===== config.mk =====
export PLATFORM = asap7
export DESIGN_NAME = store_pack_buffer
export DESIGN_NICKNAME = d
export VERILOG_FILES = /design/src/rtl/store_pkg.sv /design/src/rtl/store_lane_pack.sv /design/src/rtl/store_pack_buffer.sv
export SDC_FILE = /design/constraint.sdc
export NUM_CORES = 1
export LEC_CHECK = 0
export BUFFER_PORTS_ARGS = -buffer_cell BUFx3_ASAP7_75t_R
export CAP_MARGIN = 20
export CORE_AREA = 2 2 16.6 16.8
export CORNER = BC
export DETAILED_ROUTE_END_ITERATION = 10
export DIE_AREA = 0 0 18.6 18.8
export PLACE_DENSITY_LB_ADDON = 0.25
export SLEW_MARGIN = 20
export SYNTH_ARGS = -nofsm -noshare
export SYNTH_HDL_FRONTEND = slang
export SYNTH_HIERARCHICAL = 1
export SYNTH_MINIMUM_KEEP_SIZE = 0
export SYNTH_SLANG_ARGS = --single-unit

===== constraint.sdc =====
# times in ps, capacitances in fF
create_clock -name clk -period 190 [get_ports clk]
set_clock_uncertainty 10 [all_clocks]
set_input_delay 38 -clock clk [delete_from_list [all_inputs] [get_ports clk]]
set_output_delay 38 -clock clk [all_outputs]
set_load 0.5 [all_outputs]

===== src/rtl/store_pkg.sv =====
// Shared constants and types for the store packing path (store_pack_buffer).
// Buffer occupancy states and the packed-entry layout live here.
package store_pkg;

    localparam int ST_ADDR_W = 32;
    localparam int ST_DATA_W = 32;

    localparam logic [1:0] SZ_BYTE = 2'b00;
    localparam logic [1:0] SZ_HALF = 2'b01;
    localparam logic [1:0] SZ_WORD = 2'b10;
    localparam logic [1:0] SZ_RSVD = 2'b11;

    localparam logic [3:0] BE_BYTE = 4'b0001;
    localparam logic [3:0] BE_HALF = 4'b0011;
    localparam logic [3:0] BE_WORD = 4'b1111;

    typedef struct packed {
        logic [ST_ADDR_W-1:0] addr;
        logic [ST_DATA_W-1:0] wdata;
        logic [3:0]           be;
    } entry_t;

    typedef enum logic [1:0] {
        ST_EMPTY = 2'd0,
        ST_ONE   = 2'd1,
        ST_FULL  = 2'd2
    } state_t;

endpackage


===== src/rtl/store_lane_pack.sv =====
// Combinational store lane packer: size + low address bits -> byte enables and lane-shifted data.
// ALIGN_EXC_EN: flag misaligned/reserved stores instead of forcing the lane offset.
module store_lane_pack
    import store_pkg::*;
(
    input  logic [1:0]  addr_lo,
    input  logic [1:0]  size,
    input  logic [31:0] wdata_in,
    output logic [3:0]  be,
    output logic [31:0] wdata_out,
    output logic        misalign
);

    logic [1:0]  lane;
    logic [3:0]  be_base;
    logic [31:0] payload;

    always_comb begin
        lane     = addr_lo;
        be_base  = BE_WORD;
        payload  = wdata_in;
        misalign = 1'b0;
        case (size)
            SZ_BYTE: begin
                be_base = BE_BYTE;
                payload = {24'd0, wdata_in[7:0]};
            end
            SZ_HALF: begin
                be_base = BE_HALF;
                payload = {16'd0, wdata_in[15:0]};
`ifdef ALIGN_EXC_EN
                misalign = addr_lo[0];
`else
                lane = {addr_lo[1], 1'b0};
`endif
            end
            default: begin
                // word and reserved size both occupy all four lanes
                lane = 2'b00;
`ifdef ALIGN_EXC_EN
                misalign = (addr_lo != 2'b00) || (size == SZ_RSVD);
`endif
            end
        endcase
        be        = be_base << lane;
        wdata_out = payload << {lane, 3'b000};
    end

endmodule


===== src/rtl/store_pack_buffer.sv =====
// Packs sb/sh/sw requests for data memory and holds them in a 2-entry skid buffer.
// ALIGN_EXC_EN: misaligned/reserved stores are dropped and reported on exc_ades/exc_badaddr.
module store_pack_buffer
    import store_pkg::*;
#(
    parameter int ADDR_W = ST_ADDR_W,
    parameter int DATA_W = ST_DATA_W
) (
    input  logic              clk,
    input  logic              reset_n,
    input  logic              req_valid,
    output logic              req_ready,
    input  logic [ADDR_W-1:0] req_addr,
    input  logic [DATA_W-1:0] req_wdata,
    input  logic [1:0]        req_size,
    output logic              mem_valid,
    input  logic              mem_ready,
    output logic [ADDR_W-1:0] mem_addr,
    output logic [DATA_W-1:0] mem_wdata,
    output logic [3:0]        mem_be,
    output logic              exc_ades,
    output logic [ADDR_W-1:0] exc_badaddr,
    output logic [1:0]        dbg_state
);

    // Handshake: a beat moves on a side only in a cycle where valid && ready are both
    // high at the rising edge; ready never depends combinationally on the other side.

    state_t state, state_next;
    entry_t head_q, skid_q, pk_entry;
    logic [3:0]  pk_be;
    logic [31:0] pk_wdata;
    logic        misalign;
    logic        accept, enq, xfer;
    logic        load_head_new, load_head_skid, load_skid;

    store_lane_pack u_pack (
        .addr_lo   (req_addr[1:0]),
        .size      (req_size),
        .wdata_in  (req_wdata),
        .be        (pk_be),
        .wdata_out (pk_wdata),
        .misalign  (misalign)
    );

    always_comb begin
        pk_entry       = '0;
        pk_entry.addr  = {req_addr[ADDR_W-1:2], 2'b00};
        pk_entry.wdata = pk_wdata;
        pk_entry.be    = pk_be;
    end

    assign req_ready = (state != ST_FULL);
    assign mem_valid = (state != ST_EMPTY);
    assign accept    = req_valid && req_ready;
    assign enq       = accept && !misalign;
    assign xfer      = mem_valid && mem_ready;
    assign mem_addr  = head_q.addr;
    assign mem_wdata = head_q.wdata;
    assign mem_be    = head_q.be;
    assign dbg_state = state;

    always_ff @(posedge clk or negedge reset_n) begin
        if (!reset_n) state <= ST_EMPTY;
        else          state <= state_next;
    end

    always_comb begin
        state_next     = state;
        load_head_new  = 1'b0;
        load_head_skid = 1'b0;
        load_skid      = 1'b0;
        case (state)
            ST_EMPTY: begin
                if (enq) begin
                    state_next    = ST_ONE;
                    load_head_new = 1'b1;
                end
            end
            ST_ONE: begin
                // simultaneous accept and transfer replaces the head in place
                if (enq && xfer) begin
                    load_head_new = 1'b1;
                end else if (enq) begin
                    state_next = ST_FULL;
                    load_skid  = 1'b1;
                end else if (xfer) begin
                    state_next = ST_EMPTY;
                end
            end
            ST_FULL: begin
                if (xfer) begin
                    state_next     = ST_ONE;
                    load_head_skid = 1'b1;
                end
            end
            default: state_next = ST_EMPTY;
        endcase
    end

    always_ff @(posedge clk or negedge reset_n) begin
        if (!reset_n) begin
            head_q <= '0;
            skid_q <= '0;
        end else begin
            if (load_head_new)       head_q <= pk_entry;
            else if (load_head_skid) head_q <= skid_q;
            if (load_skid)           skid_q <= pk_entry;
        end
    end

`ifdef ALIGN_EXC_EN
    logic              exc_ades_q;
    logic [ADDR_W-1:0] exc_badaddr_q;

    always_ff @(posedge clk or negedge reset_n) begin
        if (!reset_n) begin
            exc_ades_q    <= 1'b0;
            exc_badaddr_q <= '0;
        end else begin
            exc_ades_q <= accept && misalign;
            if (accept && misalign) exc_badaddr_q <= req_addr;
        end
    end

    assign exc_ades    = exc_ades_q;
    assign exc_badaddr = exc_badaddr_q;
`else
    assign exc_ades    = 1'b0;
    assign exc_badaddr = '0;
`endif

endmodule


# Word-level counts from Yosys, hierarchy flattened
# Cells that the tools add are included.
# op_classes
eq_ne,8
n_shift,2
mux,18
reduce_logical,8
# op_table
op,count
68-bit two-way mux,2
32-bit case mux with 2 select lines,1
32-bit by 5-bit left shift with 32-bit output,1
2-bit two-way mux,5
2-bit inequality test (second input constant),4
4-bit case mux with 2 select lines,1
1-bit two-way mux,6
2-bit case mux with 3 select lines,1
2-bit by 1-bit == test with 1-bit output (second input constant),2
2-bit logical NOT,2
2-bit case mux with 2 select lines,1
4-bit AND reduction,1
2-bit nonzero test,2
4-bit by 2-bit left shift with 4-bit output,1
1-bit logical AND,3
3-bit inequality test (second input constant),1
2-bit == test (second input constant),1
1-bit case mux with 2 select lines,1
# word_totals
register_bits,136
in_bits,70
output_inout_bits,105

# Longest topological paths before layout
# Gate-level depths: netlist (run 1).
# depth
depth_word,6
depth_mapped,8

# Modules after synthesis
# Netlist (run 1), hierarchy kept.
# by_module_without_submodules
module,instances,cells_per_inst,area_per_inst_um2,seq_area_each_um2
store_pack_buffer,1,644,98.852,50.797
store_lane_pack,1,78,8.077,0.000

# Worst setup path after synthesis (run 1)
# Ideal clock, no wire load.
# synth_timing
path_type,reg-to-reg
startpoint,register state[0] (netlist: dbg_state[0])
endpoint,"register head_q, in the netlist mem_addr[23]"
setup_ps,14.8
arrival_ps,165.1
setup_slack_ps,0.2
stages_incl_launch_ff,8
synth_period_minus_slack_ps,189.8
cell_sequence,DFFASRHQNx1 > BUFx6f > OR2x2 > AND4x1 > BUFx3 > BUFx12f > BUFx2 > AO21x1
# synth_via
elab_chain_cells,6
# synth_lines
element,line,rtl
"start, declared",store_pack_buffer.sv:29,"state_t state, state_next;"
"start signal, assigned",store_pack_buffer.sv:65,else state <= state_next;
2-bit inequality test or 2-bit nonzero test (tied branches),"store_pack_buffer.sv:53, store_pack_buffer.sv:54",
1-bit logical AND (on tied branches),"store_pack_buffer.sv:55, store_pack_buffer.sv:57",
1-bit logical AND,store_pack_buffer.sv:82,if (enq && xfer) begin
1-bit two-way mux,store_pack_buffer.sv:82,
1-bit case mux with 2 select lines,store_pack_buffer.sv:73,case (state)
68-bit two-way mux or 2-bit nonzero test (tied branches),n/a,
"end signal, assigned",store_pack_buffer.sv:106,if (load_head_new) head_q <= pk_entry;
"end signal, assigned",store_pack_buffer.sv:107,else if (load_head_skid) head_q <= skid_q;
"end, declared",store_pack_buffer.sv:30,"entry_t head_q, skid_q, pk_entry;"
# Parallel ways exist; a longest one is shown, timed or not.
# A chain may end at the register's enable or synchronous reset.

# Worst setup path after layout (run 1)
# layout_timing
startpoint,register state[1] (netlist: dbg_state[1])
endpoint,output req_ready
# layout_via
elab_chain_cells,1
# layout_lines
element,line,rtl
2-bit inequality test,store_pack_buffer.sv:53,assign req_ready = (state != ST_FULL);
"end, declared",store_pack_buffer.sv:12,"output logic req_ready,"
# Every way passes these cells.

==> metrics.md, run 1 <==
| Metric | Value |
|---|---|
| TritonCTS clock tree | `built` |
| Final hold violation count | `0` |
| Class of the worst hold path | `in2reg` |
| Peak Freq | `4700 MHz` |
| WL M3 | `1.52 mm` |
| Crit Reg-Reg Startpoint | `dbg_state[1]$_DFFE_PN0P_` |
| Fraction of synthesized cell area taken by the top area cell type | `0.475` |
| Effective utilization at floorplan | `0.505` |
| FP Rows | `54` |
| Kind of end point of the critical path | `output port` |
| HPWL after detailed placement | `1.80 mm` |
| Die footprint | `350 um^2` |
| Post-synth design cell area | `107 um^2` |
| Average cell area after synthesis | `0.148 um^2` |
| Synth async-reset ratio | `1.00` |
| Final setup fails | `137` |
| Total power density per cell area | `28500 nW/um^2` |
| Category of the critical setup timing path | `reg2out` |
| Total number of H-tree levels | `4` |
| Startpoint class of the critical path | `flop` |
| Top cells by instance count after synthesis | `AO21x1 (145), DFFASRHQNx1 (134), BUFx2 (74)` |
| Count of input and output buffers | `139` |
| DR DRC count | `0` |
| Clock slew at reported path FFs | `13 ps` |
| Worst Reg-to-Reg Cells | `8` |
| Post-route setup slack | `-22.6 ps` |
| Floorplan die width | `18.6 um` |
| M2 wire length | `987 um` |
| Uppermost layer routed | `M6` |
| Leakage power total | `83.3 nW` |
| Largest net degree at the start of global routing | `43` |
| Number of inserted filler cells in the final layout | `1044` |
| Maximum ir drop on the vdd rail | `8950 uV` |
| Number of flip-flops and latches in the synthesized netlist | `134` |
| Setup TNS after final layout | `-1382 ps` |
| Data arrival, critical path | `165 ps` |
| Via density per instance | `6.91` |
| Via count of the first global-routing pass | `7572` |
| Min Tclk post-route | `213 ps` |
| Worst hold slack after final layout | `1.89 ps` |
| Total detailed-routing wirelength | `3.03 mm` |
| Remaining global-route overflow | `0` |
| Insertion delay to the later sink of the worst-skew pair | `63 ps` |
| First-pass DRT Iterations | `4` |
| Count of vias placed by the detailed router | `8737` |
| Tot GR Track Use | `0.0928` |
| Gpl congestion | `0.568` |
| Number of nets in the final layout | `1214` |
| M4 WL post-DR | `411 um` |
| Largest stage delay, worst path | `49 ps` |
| Reg2Reg Setup Slack | `-18 ps` |
| DP Worst Slack | `3.50 ps` |
| Crit path to | `req_ready` |
| Average wire per standard cell | `2.39 um` |
| Failing checks | `setup timing` |
| Fraction of final layout cells with drive strength greater than 1 | `0.397` |
| Worst rel slew slack | `0.697` |
| Seq/Total Area, Yosys | `0.475` |
| Clock Root Buffer | `BUFx4` |
| Series of cell instances along the critical path | `INVx2 > BUFx12f > NAND2x2 > BUFx3` |
| Maximum fanout count along the critical path | `4` |
| Dominant register cell in the synthesized netlist | `DFFASRHQNx1` |
| Layout overhead on the synthesized area | `43.0%` |
| Antenna-violating nets left | `0` |
| First element of the critical path | `dbg_state[1]$_DFFE_PN0P_` |
| Final max-slew violation count | `0` |
| RSZ-0062 raised after global routing | `true` |
| I/O pin count | `175` |
| Status | `finished, violations left` |
| Most instantiated library cell after synthesis | `AO21x1` |
| Max Cap Violations | `0` |
| First-pass GRT wire length | `4.17 mm` |
| Total chip power | `4.36 mW` |
| Capture point of the worst reg-to-reg path | `skid_q[38]$_DFFE_PN0P_` |
| Required arrival time at the worst endpoint | `142 ps` |
| Biggest area contributors in the synthesized netlist | `DFFASRHQNx1 (48%), AO21x1 (12%), AOI211x1 (11%)` |
| Height of the die | `18.8 um` |
| Total number of clock tree sinks | `134` |
| Count of unique library cells instantiated by Yosys | `28` |
| Cell type with the largest total area after synthesis | `DFFASRHQNx1` |
| Post-Synthesis Cells | `722` |
| Area of all placed cells without fillers | `153 um^2` |
| DR iter-0 viols | `210` |
| Ratio of final minimum period to clock period | `1.12` |
| Post-place instance area | `125 um^2` |
| YS warnings | `33` |
| Number of buffers added by the clock tree synthesis step | `17` |
| Slowest CP cell | `DFFASRHQNx1` |
| Buffer depth of the longest clock path | `2` |
| Placeable core area | `212 um^2` |
| Least-Margin Pin Slew | `96.9 ps` |
| Antenna Diode Count | `0` |
[metal layers]
metal | vias to the layer above | GRT usage
M7 | - | 0
M6 | 0 | 0
M5 | 2 | 0.0246
M4 | 120 | 0.0371
M3 | 766 | 0.183
M2 | 4699 | 0.211
M1 | 3150 | -
[per-stage QoR]
step           std cells  utilization
5_1_grt             1265        0.722
3_3_place_gp        1070        0.591
3_5_place_dp        1070        0.591
6_report            1265        0.722
2_1_floorplan        889            -
4_1_cts             1212        0.662
[report_power, final]
part	switching [mW]	total [mW]	leakage [nW]	internal [mW]
clock network	0.463	1.18	5.04	0.721
logic	0.566	1.42	62.9	0.857
registers	0.300	1.75	15.4	1.45
[cells in the final DEF (no fill, tap or decap), drive strengths merged]
cell type / count
BUF: 362
AO21: 145
DFFASRHQN: 134
TIEHI: 134
INV: 81
AND4: 67
NOR2: 67
AOI211: 66
TIELO: 36
OA21: 17
AND2: 17
AO22: 8
AO32: 8
OR2: 4
NAND2: 4
AND3: 3
AOI21: 2
OR3: 1
AND5: 1
[flip-flops by register name (all words and copies together), names as in the netlist]
signal and flops:
dbg_state 2, mem_addr 30, mem_be 4, mem_wdata 32
skid_q 66
[logic make-up (layout without fill, tap and decap cells)]
logic type      after synthesis  after routing  synth area share
simple gates                164            164             0.147
other cells                   3            170           0.00123
compound gates              246            246             0.265
flops                       134            134             0.475
buf+inv                     175            443             0.112
[area by class of cell]
class / instances / area [um^2] / share of cell area
multi-input combinational: 410 / 46.0 / 0.301
clock buffer: 24 / 4.77 / 0.0312
clock inverter: 8 / 0.714 / 0.00467
timing repair buffer: 338 / 36.7 / 0.240
tie: 170 / 7.44 / 0.0486
tap: 108 / 3.15 / 0.0206
inverter: 73 / 3.28 / 0.0215
sequential: 134 / 50.8 / 0.332
[how the worst min path moves through the flow]
stage | startpoint | endpoint | slack [ps] | cells past startpoint
3_5_place_dp | reset_n | mem_addr[20]$_DFFE_PN0P_ | 39 | 1
5_1_grt | req_addr[5] | mem_addr[5]$_DFFE_PN0P_ | -0.2 | 4
4_1_cts | req_addr[2] | mem_addr[2]$_DFFE_PN0P_ | 0.8 | 4
3_3_place_gp | reset_n | mem_addr[20]$_DFFE_PN0P_ | 40 | 1
6_report | req_addr[20] | mem_addr[20]$_DFFE_PN0P_ | 2 | 4
2_1_floorplan | reset_n | dbg_state[0]$_DFFE_PN0P_ | 11 | 0
[worst max-delay path: cells and delay by family (launching register included)]
kind                   cells  cell delay [ps]
and+or+nand+nor            1                5
buffers and inverters      3               47
DFF                        1               49
[repair_timing]
item / in CTS / in global routing
pin swaps: 3 / 48
hold buffers: 92 / 6
setup buffers: 13 / 19
resized for setup: 24 / 150
cloned: 6 / 31
endpoints found under the setup margin: 4 / 128
hold endpoints to repair: 134 / 8
Note: power is estimated with default switching activity, not from simulation.
==> run 2: changes to the inputs <==
--- a/config.mk
+++ b/config.mk
@@ -11,6 +11,7 @@
 export CORNER = BC
 export DETAILED_ROUTE_END_ITERATION = 10
 export DIE_AREA = 0 0 18.6 18.8
+export GPL_TIMING_DRIVEN = 0
 export PLACE_DENSITY_LB_ADDON = 0.25
 export SLEW_MARGIN = 20
 export SYNTH_ARGS = -nofsm -noshare
==> run 2 against run 1 <==
Against the previous run: the flow still finishes with violations (setup timing); flip-flop and latch count unchanged; register-to-register slack about the same; utilization up 2.7 points; first-iteration DRC count up 23%; count of clock-buffer cells in the layout down 2; via count up 2.6%; cell count up 3.4%; die area unchanged; clock power down 6%; setup slack better by 5.1 ps; critical path type is now reg2reg; critical path depth up 5; sequential share of layout area down 1.2 points.
==> metrics.md, run 2 (synthesis results as in run 1) <==
| Metric | Value |
|---|---|
| Die footprint | `350 um^2` |
| Average wire per standard cell | `2.26 um` |
| Peak Freq | `4820 MHz` |
| Grt peak-use layer | `M2` |
| Worst rel slew slack | `0.587` |
| Antenna-violating nets left | `0` |
| Clock Root Buffer | `BUFx4` |
| Failing checks | `setup timing` |
| FP Rows | `54` |
| Sw Share | `0.311` |
| Largest stage delay, worst path | `43 ps` |
| P_sw | `1.36 mW` |
| Max Cap Violations | `0` |
| Count of input and output buffers | `139` |
| First-pass DRT Iterations | `4` |
| Required arrival time at the worst endpoint | `236 ps` |
| Antenna Diode Count | `0` |
| M4 GRT Util | `0.0373` |
| M3 demand-to-capacity share in global routing | `0.196` |
| Ratio of final minimum period to clock period | `1.09` |
| Final max-slew violation count | `0` |
| Setup TNS after final layout | `-1105 ps` |
| Int Power | `3.02 mW` |
| Post-place instance area | `130 um^2` |
| Least-Margin Pin Slew | `132 ps` |
| Number of nets in the final layout | `1257` |
| Startpoint class of the critical path | `flop` |
| Floorplan die width | `18.6 um` |
| Total number of H-tree levels | `4` |
| Count of vias placed by the detailed router | `8963` |
| Core utilization of the finished layout | `0.749` |
| Remaining global-route overflow | `0` |
| Class of the worst hold path | `in2reg` |
| HPWL after detailed placement | `1.93 mm` |
| Area of all placed cells without fillers | `159 um^2` |
| Max reg flops | `66` |
| Maximum ir drop on the vdd rail | `8550 uV` |
| Series of cell instances along the critical path | `BUFx6f > BUFx6f > INVx4 > AND5x2 > BUFx6f > BUFx12f > BUFx12f > NOR2x2 > AO21x1` |
| Final hold violation count | `0` |
| TritonCTS clock tree | `built` |
| CP most frequent cell | `BUFx6f` |
| Placeable core area | `212 um^2` |
| Total power density per cell area | `27600 nW/um^2` |
| Height of the die | `18.8 um` |
| Worst path buffer plus inverter count | `6` |
| RSZ-0062 raised after global routing | `true` |
| Post-route setup slack | `-17.5 ps` |
| Effective utilization at floorplan | `0.505` |
| Clock slew at reported path FFs | `12 ps` |
| Number of buffers added by the clock tree synthesis step | `17` |
| Buffer depth of the longest clock path | `2` |
| Layout overhead on the synthesized area | `48.3%` |
| Slowest CP cell | `DFFASRHQNx1` |
| M2 Use GR | `0.220` |
| Final setup fails | `133` |
| Kind of end point of the critical path | `flop` |
| First-pass GRT wire length | `4.37 mm` |
| I/O pin count | `175` |
| Most flop-heavy register | `skid_q` |
| Portion of total power attributed to sequential cells | `0.407` |
| Tot GR Track Use | `0.0978` |
| Category of the critical setup timing path | `reg2reg` |
| Fraction of final layout cells with drive strength greater than 1 | `0.440` |
| Status | `finished, violations left` |
| Leakage power total | `90.2 nW` |
| Worst path top cell family by delay | `buffers and inverters` |
| Via count of the first global-routing pass | `7985` |
| Total number of clock tree sinks | `134` |
| Commonest cells after routing, fill and taps aside | `BUFx2 (151), BUFx3 (146), AO21x1 (145)` |
| Clock network fraction of design power | `0.253` |
| Largest net degree at the start of global routing | `135` |
| Total detailed-routing wirelength | `2.96 mm` |
| Insertion delay to the later sink of the worst-skew pair | `63 ps` |
| Maximum fanout count along the critical path | `6` |
| DR DRC count | `0` |
| Data arrival, critical path | `253 ps` |
| Gpl congestion | `0.571` |
| DP Worst Slack | `-15.3 ps` |
| Most common cell after layout, fill and taps aside | `BUFx2` |
| Min Tclk post-route | `207 ps` |
| DR iter-0 viols | `259` |
| Via density per instance | `6.85` |
| Logic pwr share | `0.340` |
## run 2: changes by cell type in the layout (fill, tap and decap cells not counted), sizes merged
cell,previous run,this run
BUF,362,403
INV,81,83
## run 2: path summary, 6_finish.rpt
kind | start | to | slack [ps] | cells after the start
max in group asynchronous | reset_n | mem_addr[6]$_DFFE_PN0P_ | 111 | 4
min in group asynchronous | reset_n | mem_addr[19]$_DFFE_PN0P_ | 6 | 4
worst min register to register | skid_q[35]$_DFFE_PN0P_ | skid_q[35]$_DFFE_PN0P_ | 42 | 2
worst max-delay path | dbg_state[0]$_DFFE_PN0P_ | skid_q[66]$_DFFE_PN0P_ | -17 | 9
worst min-delay path | req_addr[18] | mem_addr[18]$_DFFE_PN0P_ | 3 | 4
worst max register to register | dbg_state[0]$_DFFE_PN0P_ | skid_q[66]$_DFFE_PN0P_ | -17 | 9
## run 2: layer usage
layer | routed length (um) | part of all wire
M2 | 989 | 0.33
M5 | 117 | 0.040
M4 | 373 | 0.13
M7 | 0 | 0
M6 | 0 | 0
M3 | 1480 | 0.50
## run 2: what timing repair did
item	4_1_cts	5_1_grt
hold endpoints to repair	109	40
gates resized for setup	177	90
setup endpoints to repair	130	137
pin swaps	20	5
hold buffers	86	8
cloned	21	6
setup buffers	16	3
## run 2: through the flow
step           total power [mW]  instances  hold slack (ps)
2_1_floorplan              2.55        889             11.1
3_3_place_gp               2.94       1136             41.9
3_5_place_dp               2.96       1136             42.1
4_1_cts                    4.22       1291            0.256
5_1_grt                    4.51       1308            0.234
6_report                   4.38       1308             2.96
## run 2: area by class of cell
cell class | count | area [um^2]
Buffer | 100 | 13.2
Inverter | 73 | 3.32
Timing Repair Buffer | 281 | 28.0
Clock buffer | 22 | 4.26
Sequential cell | 134 | 50.8
Tap cell | 108 | 3.15
Tie cell | 170 | 7.44
Multi-Input combinational cell | 410 | 47.6
Fill cell | 983 | 53.2
Clock inverter | 10 | 0.831
## run 2: power by group through the flow
stage | sequential, mW | combinational, mW | clock [mW]
after global routing | 1.80 | 1.56 | 1.15
after detailed placement | 1.73 | 1.23 | 0
final | 1.78 | 1.49 | 1.11
after global placement | 1.72 | 1.22 | 0
after floorplan | 1.69 | 0.855 | 0
after CTS | 1.72 | 1.39 | 1.11
## run 2: worst min-delay path: stages
cell,delay (ps)
BUFx2,11
BUFx3,11
BUFx2,13
AO21x1,14
